### src/rtl/hilo_pkg.sv
// -----------------------------------------------------------------------------
// hilo_pkg
//   Shared types and defaults for the HI/LO unit.
//   - DEF_WIDTH   : default operand and HI/LO width
//   - DEF_TIMEOUT : default watchdog limit in cycles (HILO_TIMEOUT_EN builds)
//   - st_t        : control FSM state encoding
// -----------------------------------------------------------------------------
package hilo_pkg;

   localparam int DEF_WIDTH   = 32;
   localparam int DEF_TIMEOUT = 64;

   typedef enum logic [1:0] {
      IDLE     = 2'd0,
      MUL_WAIT = 2'd1,
      DIV_WAIT = 2'd2
   } st_t;

endpackage

### src/rtl/hilo_if.sv
// -----------------------------------------------------------------------------
// hilo_if
//   Bus between the HI/LO unit and its arithmetic engines (Booth multiplier and
//   divider). Both engines share the MultA/MultB operand registers.
//   Handshake: MultControl / DivStart are one-cycle launch pulses from the
//   master; the engine answers with a one-cycle MultValid / DivValid carrying
//   the result in the same cycle. There is no ready/backpressure: the master
//   launches at most one operation and waits for its Valid before the next.
//   Modports:
//     master : HI/LO unit side (drives operands and launch pulses)
//     slave  : engine side (drives valids and results)
// -----------------------------------------------------------------------------
interface hilo_if #(
   parameter int WIDTH = 32
) ();

   logic [WIDTH-1:0] MultA;
   logic [WIDTH-1:0] MultB;
   logic             MultControl;
   logic             MultValid;
   logic [WIDTH-1:0] MultHi;
   logic [WIDTH-1:0] MultLo;
   logic             DivStart;
   logic             DivValid;
   logic [WIDTH-1:0] DivHi;
   logic [WIDTH-1:0] DivLo;

   modport master (
      output MultA, MultB, MultControl, DivStart,
      input  MultValid, MultHi, MultLo, DivValid, DivHi, DivLo
   );

   modport slave (
      input  MultA, MultB, MultControl, DivStart,
      output MultValid, MultHi, MultLo, DivValid, DivHi, DivLo
   );

endinterface

### src/rtl/hilo_watchdog.sv
// -----------------------------------------------------------------------------
// hilo_watchdog
//   Cycle counter for the WAIT states of hilo_unit. Counts while run is high,
//   clears whenever run is low or it has just expired. expire is high in the
//   TIMEOUT-th consecutive cycle of run, so the owner leaves WAIT on that edge.
//   Ports:
//     clk    in  clock
//     rst_n  in  asynchronous active-low reset
//     run    in  count enable; low clears the counter
//     expire out combinational, one cycle, limit reached
// -----------------------------------------------------------------------------
module hilo_watchdog
   import hilo_pkg::*;
#(
   parameter int TIMEOUT = DEF_TIMEOUT
) (
   input  logic clk,
   input  logic rst_n,
   input  logic run,
   output logic expire
);

   localparam int CW = (TIMEOUT > 2) ? $clog2(TIMEOUT) : 1;

   logic [CW-1:0] cnt;

   assign expire = run && (cnt == CW'(TIMEOUT - 1));

   always_ff @(posedge clk or negedge rst_n) begin
      if (!rst_n) begin
         cnt <= '0;
      end else if (!run || expire) begin
         cnt <= '0;
      end else begin
         cnt <= cnt + 1'b1;
      end
   end

endmodule

### src/rtl/hilo_unit.sv
// -----------------------------------------------------------------------------
// hilo_unit
//   Owner of the architectural HI/LO pair. Launches the multiplier or divider,
//   waits for the result and commits it; serves mthi/mtlo writes in IDLE.
//   Optional watchdog: define HILO_TIMEOUT_EN to add parameter TIMEOUT, the
//   hilo_watchdog instance and the TimeoutErr output.
//   Ports:
//     Clk, Reset         clock, asynchronous active-low reset
//     MultReq, DivReq    operation requests (IDLE only), OpA/OpB operands
//     MthiWe, MtloWe     HI/LO writes of WrData (IDLE only)
//     eng                engine bus (master side of hilo_if)
//     Hi, Lo             architectural HI/LO
//     Busy               operation in flight (state != IDLE)
//     DivZero            one-cycle flag: divide by zero rejected
//     TimeoutErr         one-cycle flag: WAIT abandoned (HILO_TIMEOUT_EN only)
//     state              current FSM state, for debug/checkers
// -----------------------------------------------------------------------------
module hilo_unit
   import hilo_pkg::*;
#(
   parameter int WIDTH = DEF_WIDTH
`ifdef HILO_TIMEOUT_EN
   , parameter int TIMEOUT = DEF_TIMEOUT
`endif
) (
   input  logic             Clk,
   input  logic             Reset,
   input  logic             MultReq,
   input  logic             DivReq,
   input  logic [WIDTH-1:0] OpA,
   input  logic [WIDTH-1:0] OpB,
   input  logic             MthiWe,
   input  logic             MtloWe,
   input  logic [WIDTH-1:0] WrData,
   hilo_if.master           eng,
   output logic [WIDTH-1:0] Hi,
   output logic [WIDTH-1:0] Lo,
   output logic             Busy,
   output logic             DivZero,
`ifdef HILO_TIMEOUT_EN
   output logic             TimeoutErr,
`endif
   output st_t              state
);

   st_t              state_q, state_nxt;
   logic [WIDTH-1:0] hi_q, hi_nxt;
   logic [WIDTH-1:0] lo_q, lo_nxt;
   logic [WIDTH-1:0] a_q, a_nxt;
   logic [WIDTH-1:0] b_q, b_nxt;
   logic             mctl_q, mctl_nxt;
   logic             dstart_q, dstart_nxt;
   logic             dzero_q, dzero_nxt;
   logic             terr_q, terr_nxt;
   logic             expire;

`ifdef HILO_TIMEOUT_EN
   hilo_watchdog #(
      .TIMEOUT (TIMEOUT)
   ) u_watchdog (
      .clk    (Clk),
      .rst_n  (Reset),
      .run    (state_q != IDLE),
      .expire (expire)
   );
   assign TimeoutErr = terr_q;
`else
   // Without the watchdog WAIT states hold until the engine answers.
   assign expire = 1'b0;
`endif

   // Next-state and datapath
   always_comb begin
      state_nxt  = state_q;
      hi_nxt     = hi_q;
      lo_nxt     = lo_q;
      a_nxt      = a_q;
      b_nxt      = b_q;
      mctl_nxt   = 1'b0;
      dstart_nxt = 1'b0;
      dzero_nxt  = 1'b0;
      terr_nxt   = 1'b0;

      case (state_q)
         IDLE: begin
            // mthi/mtlo land first; a launched result overwrites them later.
            if (MthiWe) hi_nxt = WrData;
            if (MtloWe) lo_nxt = WrData;
            if (MultReq) begin
               // Multiply has priority; a simultaneous DivReq is dropped.
               a_nxt     = OpA;
               b_nxt     = OpB;
               mctl_nxt  = 1'b1;
               state_nxt = MUL_WAIT;
            end else if (DivReq) begin
               if (OpB == '0) begin
                  dzero_nxt = 1'b1;
               end else begin
                  a_nxt      = OpA;
                  b_nxt      = OpB;
                  dstart_nxt = 1'b1;
                  state_nxt  = DIV_WAIT;
               end
            end
         end
         MUL_WAIT: begin
            if (eng.MultValid) begin
               hi_nxt    = eng.MultHi;
               lo_nxt    = eng.MultLo;
               state_nxt = IDLE;
            end else if (expire) begin
               terr_nxt  = 1'b1;
               state_nxt = IDLE;
            end
         end
         DIV_WAIT: begin
            if (eng.DivValid) begin
               hi_nxt    = eng.DivHi;
               lo_nxt    = eng.DivLo;
               state_nxt = IDLE;
            end else if (expire) begin
               terr_nxt  = 1'b1;
               state_nxt = IDLE;
            end
         end
         default: state_nxt = IDLE;
      endcase
   end

   always_ff @(posedge Clk or negedge Reset) begin
      if (!Reset) begin
         state_q  <= IDLE;
         hi_q     <= '0;
         lo_q     <= '0;
         a_q      <= '0;
         b_q      <= '0;
         mctl_q   <= 1'b0;
         dstart_q <= 1'b0;
         dzero_q  <= 1'b0;
         terr_q   <= 1'b0;
      end else begin
         state_q  <= state_nxt;
         hi_q     <= hi_nxt;
         lo_q     <= lo_nxt;
         a_q      <= a_nxt;
         b_q      <= b_nxt;
         mctl_q   <= mctl_nxt;
         dstart_q <= dstart_nxt;
         dzero_q  <= dzero_nxt;
         terr_q   <= terr_nxt;
      end
   end

   assign eng.MultA       = a_q;
   assign eng.MultB       = b_q;
   assign eng.MultControl = mctl_q;
   assign eng.DivStart    = dstart_q;
   assign Hi              = hi_q;
   assign Lo              = lo_q;
   // Busy falls on the commit edge, together with the HI/LO update.
   assign Busy            = (state_q != IDLE);
   assign DivZero         = dzero_q;
   assign state           = state_q;

`ifndef HILO_TIMEOUT_EN
   // terr_q only reaches a port in watchdog builds.
   logic unused_terr;
   assign unused_terr = terr_q;
`endif

endmodule

### src/flat_wrapper.sv
// flat-port wrapper written by rule: the top's interface ports become plain ports
module hilo_unit_flat import hilo_pkg::*;
#(
   parameter int WIDTH = DEF_WIDTH

)
  (Clk, Reset, MultReq, DivReq, OpA, OpB, MthiWe, MtloWe, WrData, Hi, Lo, Busy, DivZero, state, eng_MultA, eng_MultB, eng_MultControl, eng_DivStart, eng_MultValid, eng_MultHi, eng_MultLo, eng_DivValid, eng_DivHi, eng_DivLo);
  hilo_if #(.WIDTH(WIDTH)) eng_i ();
  input  logic Clk;
  input  logic Reset;
  input  logic MultReq;
  input  logic DivReq;
  input  logic [WIDTH-1:0] OpA;
  input  logic [WIDTH-1:0] OpB;
  input  logic MthiWe;
  input  logic MtloWe;
  input  logic [WIDTH-1:0] WrData;
  output logic [WIDTH-1:0] Hi;
  output logic [WIDTH-1:0] Lo;
  output logic Busy;
  output logic DivZero;
  output st_t state;
  output wire logic [$bits(eng_i.MultA)-1:0] eng_MultA;
  output wire logic [$bits(eng_i.MultB)-1:0] eng_MultB;
  output wire logic [$bits(eng_i.MultControl)-1:0] eng_MultControl;
  output wire logic [$bits(eng_i.DivStart)-1:0] eng_DivStart;
  input wire logic [$bits(eng_i.MultValid)-1:0] eng_MultValid;
  input wire logic [$bits(eng_i.MultHi)-1:0] eng_MultHi;
  input wire logic [$bits(eng_i.MultLo)-1:0] eng_MultLo;
  input wire logic [$bits(eng_i.DivValid)-1:0] eng_DivValid;
  input wire logic [$bits(eng_i.DivHi)-1:0] eng_DivHi;
  input wire logic [$bits(eng_i.DivLo)-1:0] eng_DivLo;
  assign eng_MultA = eng_i.MultA;
  assign eng_MultB = eng_i.MultB;
  assign eng_MultControl = eng_i.MultControl;
  assign eng_DivStart = eng_i.DivStart;
  assign eng_i.MultValid = eng_MultValid;
  assign eng_i.MultHi = eng_MultHi;
  assign eng_i.MultLo = eng_MultLo;
  assign eng_i.DivValid = eng_DivValid;
  assign eng_i.DivHi = eng_DivHi;
  assign eng_i.DivLo = eng_DivLo;
  hilo_unit #(.WIDTH(WIDTH)) u_core (.Clk(Clk), .Reset(Reset), .MultReq(MultReq), .DivReq(DivReq), .OpA(OpA), .OpB(OpB), .MthiWe(MthiWe), .MtloWe(MtloWe), .WrData(WrData), .eng(eng_i), .Hi(Hi), .Lo(Lo), .Busy(Busy), .DivZero(DivZero), .state(state));
endmodule
### config.mk
export PLATFORM = asap7
export DESIGN_NAME = hilo_unit_flat
export DESIGN_NICKNAME = d
export VERILOG_FILES = /design/src/rtl/hilo_pkg.sv /design/src/rtl/hilo_if.sv /design/src/rtl/hilo_watchdog.sv /design/src/rtl/hilo_unit.sv /design/src/flat_wrapper.sv
export SDC_FILE = /design/constraint.sdc
export NUM_CORES = 1
export LEC_CHECK = 0
export BUFFER_PORTS_ARGS = -buffer_cell BUFx3_ASAP7_75t_R
export CORE_MARGIN = 2
export CORE_UTILIZATION = 30
export CORNER = BC
export CTS_CLUSTER_DIAMETER = 5
export DETAILED_ROUTE_END_ITERATION = 10
export GPL_ROUTABILITY_DRIVEN = 1
export PLACE_DENSITY = 0.55
export SYNTH_ARGS = -nofsm -noshare
export SYNTH_HDL_FRONTEND = slang
export SYNTH_SLANG_ARGS = --single-unit
export TNS_END_PERCENT = 20
### constraint.sdc
# times in ps, capacitances in fF
create_clock -name Clk -period 270 [get_ports Clk]
set_input_delay 54 -clock Clk [delete_from_list [all_inputs] [get_ports Clk]]
set_output_delay 54 -clock Clk [all_outputs]
set_load 1 [all_outputs]
==> results.toml, run 1 <==
[outcome]
status = "complete, but fails checks"
violations = "negative setup slack"

[detailed_routing]
dr.first_iter.drc_count = 369
vias = 12300
wirelength_um = 4840
postRouteAntennaNets = 0
via_per_inst = 7.39
drc = 0
drt_pass1_iterations = 4
wl_per_cell_um = 2.92

[job]
cap_violations = 0

[die]
io_pins = 366
dieHeight_um = 25.2
row_count = 77
die_w_um = 25.2
initial_core_util = 0.307
dieArea_um2 = 633
fp.coreArea_um2 = 438

[sta]
clock_skew_ps = 3.71
setup_violations = 2
rsz0062_at_grt = "false"
setup_ws_ps = -5.04
timing.final.crit_share = 1.02
finalHoldViolations = 0
holdWs_ps = 6.51
min_period_ps = 275
worst_slew_pin_slew_ps = 203
fmaxAchievable_ghz = 3.64
finalMaxSlewViolations = 0
setup-tns-final_ps = -7.49
max_slew_margin = 0.366

[power]
pwr-share-seq = 0.293
combPwrFrac = 0.537
p_sw_frac = 0.338
leakage_nw = 97.1
peakVddDrop_mv = 8.00
power_density_nw_per_um2 = 29400
power_mw = 5.23
pwr-share-clk = 0.169
p_switching_mw = 1.77
internal_power_mw = 3.47

[final_layout]
diodes = 0
final_core_util = 0.406
syn_to_final_growth_pct = 32.5
final_cell_mix = "388 x BUFx3, 200 x INVx1, 133 x DFFASRHQNx1, 133 x TIEHIx1, 128 x OA211x2"
final_nets = 1725
layout_commonest_cell = "BUFx3"
fillers = 2381
regArea_um2 = 50.4
multi_input_comb_area_um2 = 66.4
drive_above_1_share = 0.504

[clock_tree]
cts_max_path_buffers = 2
clk_latency_ps = 64
cts_made_buffers = 17
root_buffer = "BUFx4"
cts_tree = "done"
clk_pin_slew_worst_paths_ps = 11
htreeDepth = 4
cts_sinks = 133

[setup_path]
startpoint_type = "flop"
required_ps = 216
r2r_end = "u_core.Lo[9]"
r2r_cells = 6
critPathMaxFanout = 81
crit_path_end_kind = "output port"
crit_type = "reg -> out"
critical_path_arrival_ps = 221
crit-reg2reg-launch = "u_core.state[0]"
r2r_setup_slack_ps = 9

[grt]
grt-ovfl-total = 0
grt_pass1_wl_um = 7050
grt_use_total = 0.0895
grt_pass1_vias = 11200
grt_max_degree = 94

[place]
place_hpwl_um = 3520
place_ws_ps = 31.2
io_buffers = 365
gp_congestion = 0.566

[yosys]
synthTopCellsByArea = "DFFASRHQNx1 38%, OA211x2 11%, AOI211x1 8.3%, INVx1 6.5%, AO32x1 5.6%"
yosysSeqAreaShare = 0.376
synth_top_area_cell = "DFFASRHQNx1"
yosys_warnings = 1
syn_avg_cell_area_um2 = 0.129
synth_seq_cells = 133
syn-instance-count = 1042
synth.top_cell.area_share = 0.376
synthesis.area_um2 = 134
synth.distinct_cells = 23

[worst_hold_path]
hp-class = "in -> reg"
min_from = "eng_MultValid"
worstHoldPathCells = 3
hold_end = "u_core.state[0]"
==> worst max path at each step <==
| stage | startpoint | endpoint | slack (ps) | depth (start not counted) |
|---|---|---|---|---|
| floorplan | OpB[31] | u_core.eng.MultA[0] | 65 | 7 |
| global route | u_core.state[0] | state[0] | 0.6 | 3 |
| detailed placement | OpB[6] | u_core.eng.MultA[10] | 31 | 7 |
| global placement | u_core.state[0] | u_core.Lo[27] | 32 | 6 |
| finish | u_core.state[0] | state[0] | -5 | 3 |
| CTS | u_core.state[1] | state[1] | 4 | 3 |
==> through the flow <==
stage / cells / area (um2)
finish: 1659 / 178
global route: 1659 / 178
CTS: 1658 / 178
detailed placement: 1624 / 172
global placement: 1624 / 172
floorplan: 1174 / 140
==> kinds of logic after synthesis <==
family | synth area share
AO/OA/AOI/OAI | 0.307
buffers and inverters | 0.130
AND/OR/NAND/NOR | 0.188
flip-flops | 0.376
other | 0.000326
==> cells in the mapped netlist <==
cell type,count
BUFx4f,1
AO32x1,64
AND4x1,65
OA211x2,128
NOR2x1,2
BUFx2,85
AO33x2,1
OR4x1,4
OR5x1,4
AOI211x1,64
INVx1,201
OA21x2,64
NAND2x1,2
AO21x1,5
AND3x1,3
OAI21x1,1
OR3x1,64
TIEHIx1,1
AOI21x1,3
OR2x2,64
DFFASRHQNx1,133
BUFx6f,16
AND2x2,67
==> routing by layer <==
metal / wire length (um) / global-route usage / vias to the layer above
M7: 0 / 0 / -
M6: 3 / 0 / 0
M5: 239 / 0.0316 / 2
M4: 781 / 0.0689 / 175
M3: 2040 / 0.154 / 857
M2: 1770 / 0.190 / 6752
M1: - / - / 4471
==> flip-flops by register name (all words and copies together), names as in the netlist <==
signal                  count
u_core.eng.MultA           32
u_core.Lo                  32
u_core.eng.MultControl      1
u_core.Hi                  32
u_core.state                2
u_core.eng.DivStart         1
u_core.DivZero              1
u_core.eng.MultB           32
==> critical path, cell delays in order (launching register included) <==
cell and delay, ps:
DFFASRHQNx1 50, INVx2 12, BUFx6f 18, BUFx6f 33
==> power by group through the flow <==
stage	combinational [mW]	clock (mW)	sequential, mW
after CTS	2.83	0.904	1.53
after floorplan	1.87	0	1.52
after detailed placement	2.81	0	1.56
after global routing	2.96	0.928	1.56
final	2.81	0.887	1.54
after global placement	2.80	0	1.55
==> repair_timing <==
action | in CTS | in global routing
hold endpoints to repair | 0 | 2
setup buffers | 3 | 0
endpoints found under the setup margin | 3 | 2
pin swaps | 0 | 0
gates resized for setup | 1 | 3
hold buffers | 0 | 1
==> final cells by class <==
type                            count  area share
Timing Repair Buffer              402       0.203
Tap cell                          154      0.0252
Multi-Input combinational cell    605       0.373
Clock inverter                      4     0.00172
Inverter                          201      0.0495
Tie cell                          133      0.0327
Sequential cell                   133       0.283
Clock buffer                       27      0.0307
Note: power is estimated with default switching activity, not from simulation.
==> inputs of run 2 (changes only) <==
PLACE_DENSITY = 0.54   (was 0.55)
SYNTH_HIERARCHICAL = 1   (was unset)
SYNTH_MINIMUM_KEEP_SIZE = 0   (was unset)
==> run 2 against run 1 <==
The flow now finishes without violations. Cell area is 0.50% lower. Routed wire length is 2.7% lower. Critical path depth stayed put. Core utilization is 0.93 points lower. Clock-buffer cell count is 5 lower. Maximum frequency is 7.2% higher. Sequential power hardly changed. Clock power is 9.2% lower. Worst setup slack better by 18 ps. Register-to-register slack better by 22 ps. Sequential share of layout area is 0.14 points higher. Largest cell class unchanged. Largest power group unchanged.
==> results.toml, run 2 <==
[power]
pwr-share-seq = 0.300
peakVddDrop_mv = 8.48
pwr-share-clk = 0.158
power_density_nw_per_um2 = 28900
internal_power_mw = 3.32
p_switching_mw = 1.78
combPwrFrac = 0.542
p_sw_frac = 0.349
leakage_nw = 96.2

[die]
initial_core_util = 0.303
dieArea_um2 = 636
io_pins = 366
dieHeight_um = 25.2
fp.coreArea_um2 = 446
die_w_um = 25.2
row_count = 78

[setup_path]
slowest_stage = "DFFASRHQNx1"
critPathBufInv = 3
r2r_setup_slack_ps = 31
required_ps = 216
crit_family = "buffers and inverters"
crit_type = "reg -> out"
crit_path_end_kind = "output port"
cpMostUsedCell = "BUFx3"
startpoint_type = "flop"
critPathMaxFanout = 36
critical_path_arrival_ps = 203
critical_path.max_stage_delay_ps = 54
crit_chain = "INVx2 -> BUFx3 -> BUFx3"
r2r_cells = 5
cp_num_cells = 3

[final_layout]
layout_commonest_cell = "BUFx3"
stdcell_area_um2 = 177
instances_no_fill = 1658
final_nets = 1722
drive_above_1_share = 0.505
syn_to_final_growth_pct = 30.9
final_cell_mix = "381 x BUFx3, 200 x INVx1, 133 x DFFASRHQNx1, 133 x TIEHIx1, 129 x OA211x2"
diodes = 0

[yosys]
synth_compound_area_frac = 0.304
synth_comb_area_leader = "compound AO/OA/AOI/OAI gates"
synth.distinct_cells = 24
yosysMostFrequentCell = "INVx1"
yosys_warnings = 33
syn-instance-count = 1044
async_reset_ff_frac = 1.00
synthesis.area_um2 = 135
synth_common_cells = "201 x INVx1, 133 x DFFASRHQNx1, 129 x OA211x2"
yosys.area_share.simple = 0.188
syn_avg_cell_area_um2 = 0.129
synthTopCellsByArea = "DFFASRHQNx1 37%, OA211x2 11%, AOI211x1 8.3%, INVx1 6.5%, AO32x1 5.5%"
yosysSeqAreaShare = 0.373
synthAdderAreaFrac = 0
synth_ff_type = "DFFASRHQNx1"
synth.top_cell.area_share = 0.373
synth_top_area_cell = "DFFASRHQNx1"
synth_seq_cells = 133
yosys.area_share.xor_xnor = 0

[detailed_routing]
wirelength_um = 4710
drt_pass1_iterations = 4
wl_per_cell_um = 2.84
via_per_inst = 7.37
dr.first_iter.drc_count = 352
postRouteAntennaNets = 0
drc = 0
vias = 12200

[clock_tree]
htreeDepth = 4
cts_made_buffers = 17
clk_latency_ps = 65
root_buffer = "BUFx4"
cts_sinks = 133
cts_tree = "done"
cts_max_path_buffers = 2
clk_pin_slew_worst_paths_ps = 12

[sta]
finalHoldViolations = 0
setup_violations = 0
clock_skew_ps = 3.14
finalMaxSlewViolations = 0
rsz0062_at_grt = "false"
fmaxAchievable_ghz = 3.90
min_period_ps = 257
max_slew_margin = 0.586
worst_slew_pin_slew_ps = 133
timing.final.crit_share = 0.951
setup-tns-final_ps = 0

[grt]
grt_pass1_wl_um = 6810
grt-ovfl-total = 0
grt_max_degree = 70
grt_pass1_vias = 11000
grt_use_total = 0.0866

[outcome]
status = "finished clean"

[place]
place_hpwl_um = 3440
gp_congestion = 0.586
dp.cells = 1623
dpl_cell_area_um2 = 172
io_buffers = 365

[job]
cap_violations = 0

[worst_hold_path]
worstHoldPathCells = 3
hp-class = "in -> reg"
[run 2: changes by cell type in the layout (fill, tap and decap cells not counted), moves of 2 or more]
cell and change:
BUFx3 -7, BUFx6f +4, BUFx12 -3, BUFx8 -3
INVx4 +3, INVx5 +3, BUFx2 +2, NOR2x1 -2
NOR2x2 +2
[run 2: kinds of logic after synthesis]
logic type	count (synthesis)
other cells	1
simple gates	276
buf+inv	305
compound gates	329
flops	133
[run 2: metal layers]
layer  GRT usage  share of wire  routed length [um]  vias up
M7             0              0                   0        -
M2         0.186           0.37                1760     6590
M4        0.0692           0.16                 773      193
M6             0              0                   0        0
M5        0.0386          0.064                 299        4
M1             -              -                   -     4465
M3         0.140           0.40                1870      973
[run 2: cell type report]
| type | count | area [um2] |
|---|---|---|
| flip-flops and latches | 133 | 50.4 |
| tie cells | 133 | 5.82 |
| clock buffers | 22 | 4.32 |
| well taps | 156 | 4.55 |
| fillers | 2338 | 269 |
| inverters | 201 | 8.81 |
| multi-input cells | 605 | 66.5 |
| clock inverters | 9 | 0.802 |
| repair buffers | 399 | 35.8 |
[run 2: final timing paths]
kind                                 start                    to
max in group asynchronous            Reset         u_core/Hi[22]
setup reg to reg           u_core/state[0]  u_core/eng.MultB[10]
hold reg to reg              u_core/Hi[22]         u_core/Hi[22]
setup / recovery           u_core/state[0]              state[0]
min in group asynchronous            Reset  u_core/eng.MultA[23]
hold / removal                eng_DivValid       u_core/state[1]
[run 2: timing repair]
item / 4_1_cts / 5_1_grt
hold buffers: 1 / 1
resized for setup: 0 / 1
endpoints found under the hold margin: 21 / 1
setup endpoints to repair: 2 / 1
setup buffers: 2 / 0
[run 2: power groups by stage]
stage | clock, mW | sequential, mW | combinational, mW
5_1_grt | 0.852 | 1.55 | 2.92
2_1_floorplan | 0 | 1.52 | 1.87
6_report | 0.805 | 1.53 | 2.77
3_3_place_gp | 0 | 1.55 | 2.77
3_5_place_dp | 0 | 1.56 | 2.78
4_1_cts | 0.823 | 1.53 | 2.80
[run 2: worst reg2reg max path: cells and delay by family, from the launching register on]
kind / cells / stage delay, ps
flip-flops: 1 / 53
buffers and inverters: 1 / 24
AND/OR/NAND/NOR: 1 / 42
AO/OA/AOI/OAI: 3 / 103
[run 2: stage by stage]
step	total power [mW]	hold WS [ps]	setup WS, ps	util
detailed placement	4.33	49.1	25.5	0.385
global placement	4.32	49.2	26.0	0.385
floorplan	3.39	37.1	66.4	-
CTS	5.15	1.15	1.69	0.397
finish	5.11	12.1	13.3	0.397
global route	5.32	5.47	3.46	0.397
==> inputs of run 3 (changes only) <==
RECOVER_POWER = 50   (was unset)
==> run 3 against run 2 <==
Via count is 0.20% lower. Routed wire length is 0.21% higher. Critical path depth stayed put. Clock-buffer cell count stayed put. Die area stayed put. Total power is 1.2% lower. Combinational power is 2% lower. Final cell count stayed put. Largest cell class unchanged. Largest power group unchanged.
==> results.toml, run 3 (synthesis gave the netlist of run 2 again) <==
[outcome]
status = "finished clean"

[die]
dieArea_um2 = 636
fp.coreArea_um2 = 446
row_count = 78
dieHeight_um = 25.2
io_pins = 366
initial_core_util = 0.303
die_w_um = 25.2

[final_layout]
layout_commonest_cell = "BUFx3"
final_cell_mix = "318 x BUFx3, 200 x INVx1, 133 x DFFASRHQNx1, 133 x TIEHIx1, 129 x OA211x2"
syn_to_final_growth_pct = 30.0
diodes = 0
fillers = 2368
final_nets = 1722
drive_above_1_share = 0.505
instances_no_fill = 1658

[sta]
holdWs_ps = 12.0
setup-tns-final_ps = 0
timing.final.crit_share = 0.943
finalMaxSlewViolations = 0
worst_slew_pin_slew_ps = 187
max_slew_margin = 0.414
fmaxAchievable_ghz = 3.93
finalHoldViolations = 0
min_period_ps = 254
rsz0062_at_grt = "false"
clock_skew_ps = 3.35
setup_violations = 0

[job]
cap_violations = 0

[place]
dp.cells = 1623
gp_congestion = 0.586
place_hpwl_um = 3440
io_buffers = 365

[clock_tree]
cts_tree = "done"
cts_max_path_buffers = 2
cts_sinks = 133
htreeDepth = 4
clk_pin_slew_worst_paths_ps = 12
clk_latency_ps = 65
cts_made_buffers = 17
root_buffer = "BUFx4"

[detailed_routing]
drt_pass1_iterations = 4
wirelength_um = 4720
wl_per_cell_um = 2.84
postRouteAntennaNets = 0
via_per_inst = 7.36
vias = 12200
dr.first_iter.drc_count = 330
drc = 0

[setup_path]
critical_path_arrival_ps = 200
required_ps = 216
critPathMaxFanout = 36
startpoint_type = "flop"
crit_type = "reg -> out"
crit_path_end_kind = "output port"

[power]
power_mw = 5.05
peakVddDrop_mv = 8.49
leakage_nw = 94.1
power_density_nw_per_um2 = 28700

[grt]
grt_use_total = 0.0866
grt-ovfl-total = 0
grt_max_degree = 70
grt_pass1_wl_um = 6810
grt_pass1_vias = 11000

[worst_hold_path]
hp-class = "in -> reg"
-- run 3: power by group --
part           internal (mW)  switching [mW]  leakage [nW]
combinational           1.48            1.23          73.3
sequential              1.32           0.210          16.1
clock                  0.467           0.339          4.69
-- run 3: timing repair --
| action | 4_1_cts | 5_1_grt |
|---|---|---|
| hold buffers | 1 | 1 |
| setup endpoints to repair | 2 | 1 |
| hold endpoints to repair | 21 | 1 |
| resized for setup | 0 | 1 |
| setup buffers | 2 | 0 |
-- run 3: worst max-delay path: stages, from the launching register on --
cell,delay (ps)
DFFASRHQNx1,54
INVx2,16
BUFx3,33
BUFx3,22
-- run 3: layer usage --
metal	track usage	part of all wire	wire length, um
M7	0	0	0
M6	0	0	0
M5	0.0386	0.062	291
M4	0.0692	0.16	773
M3	0.140	0.40	1880
M2	0.186	0.37	1770
-- run 3: cell type report --
cell class	instances	area, um2	share of cell area
Clock buffer	22	4.32	0.0246
Clock inverter	9	0.802	0.00456
Inverter	201	8.81	0.0501
Multi-Input combinational cell	605	66.5	0.378
Sequential cell	133	50.4	0.287
Tap cell	156	4.55	0.0259
Tie cell	133	5.82	0.0331
Timing Repair Buffer	399	34.6	0.197
-- run 3: final timing paths --
path / startpoint / to / slack (ps) / depth (start not counted)
max: u_core/state[0] / state[0] / 16 / 3
max reg2reg: u_core/state[0] / u_core/eng.MultB[10] / 23 / 5
min: eng_DivValid / u_core/state[1] / 12 / 3
min reg2reg: u_core/Hi[22] / u_core/Hi[22] / 49 / 2
max in group asynchronous: Reset / u_core/Hi[30] / 137 / 4
min in group asynchronous: Reset / u_core/eng.MultA[23] / 23 / 3
-- run 3: per-stage QoR --
stage          instance area [um2]  setup WS (ps)  utilization
2_1_floorplan                  141           66.4            -
3_3_place_gp                   172           26.0        0.385
3_5_place_dp                   172           25.5        0.385
4_1_cts                        177           1.69        0.397
5_1_grt                        176           3.46        0.394
6_report                       176           15.5        0.394
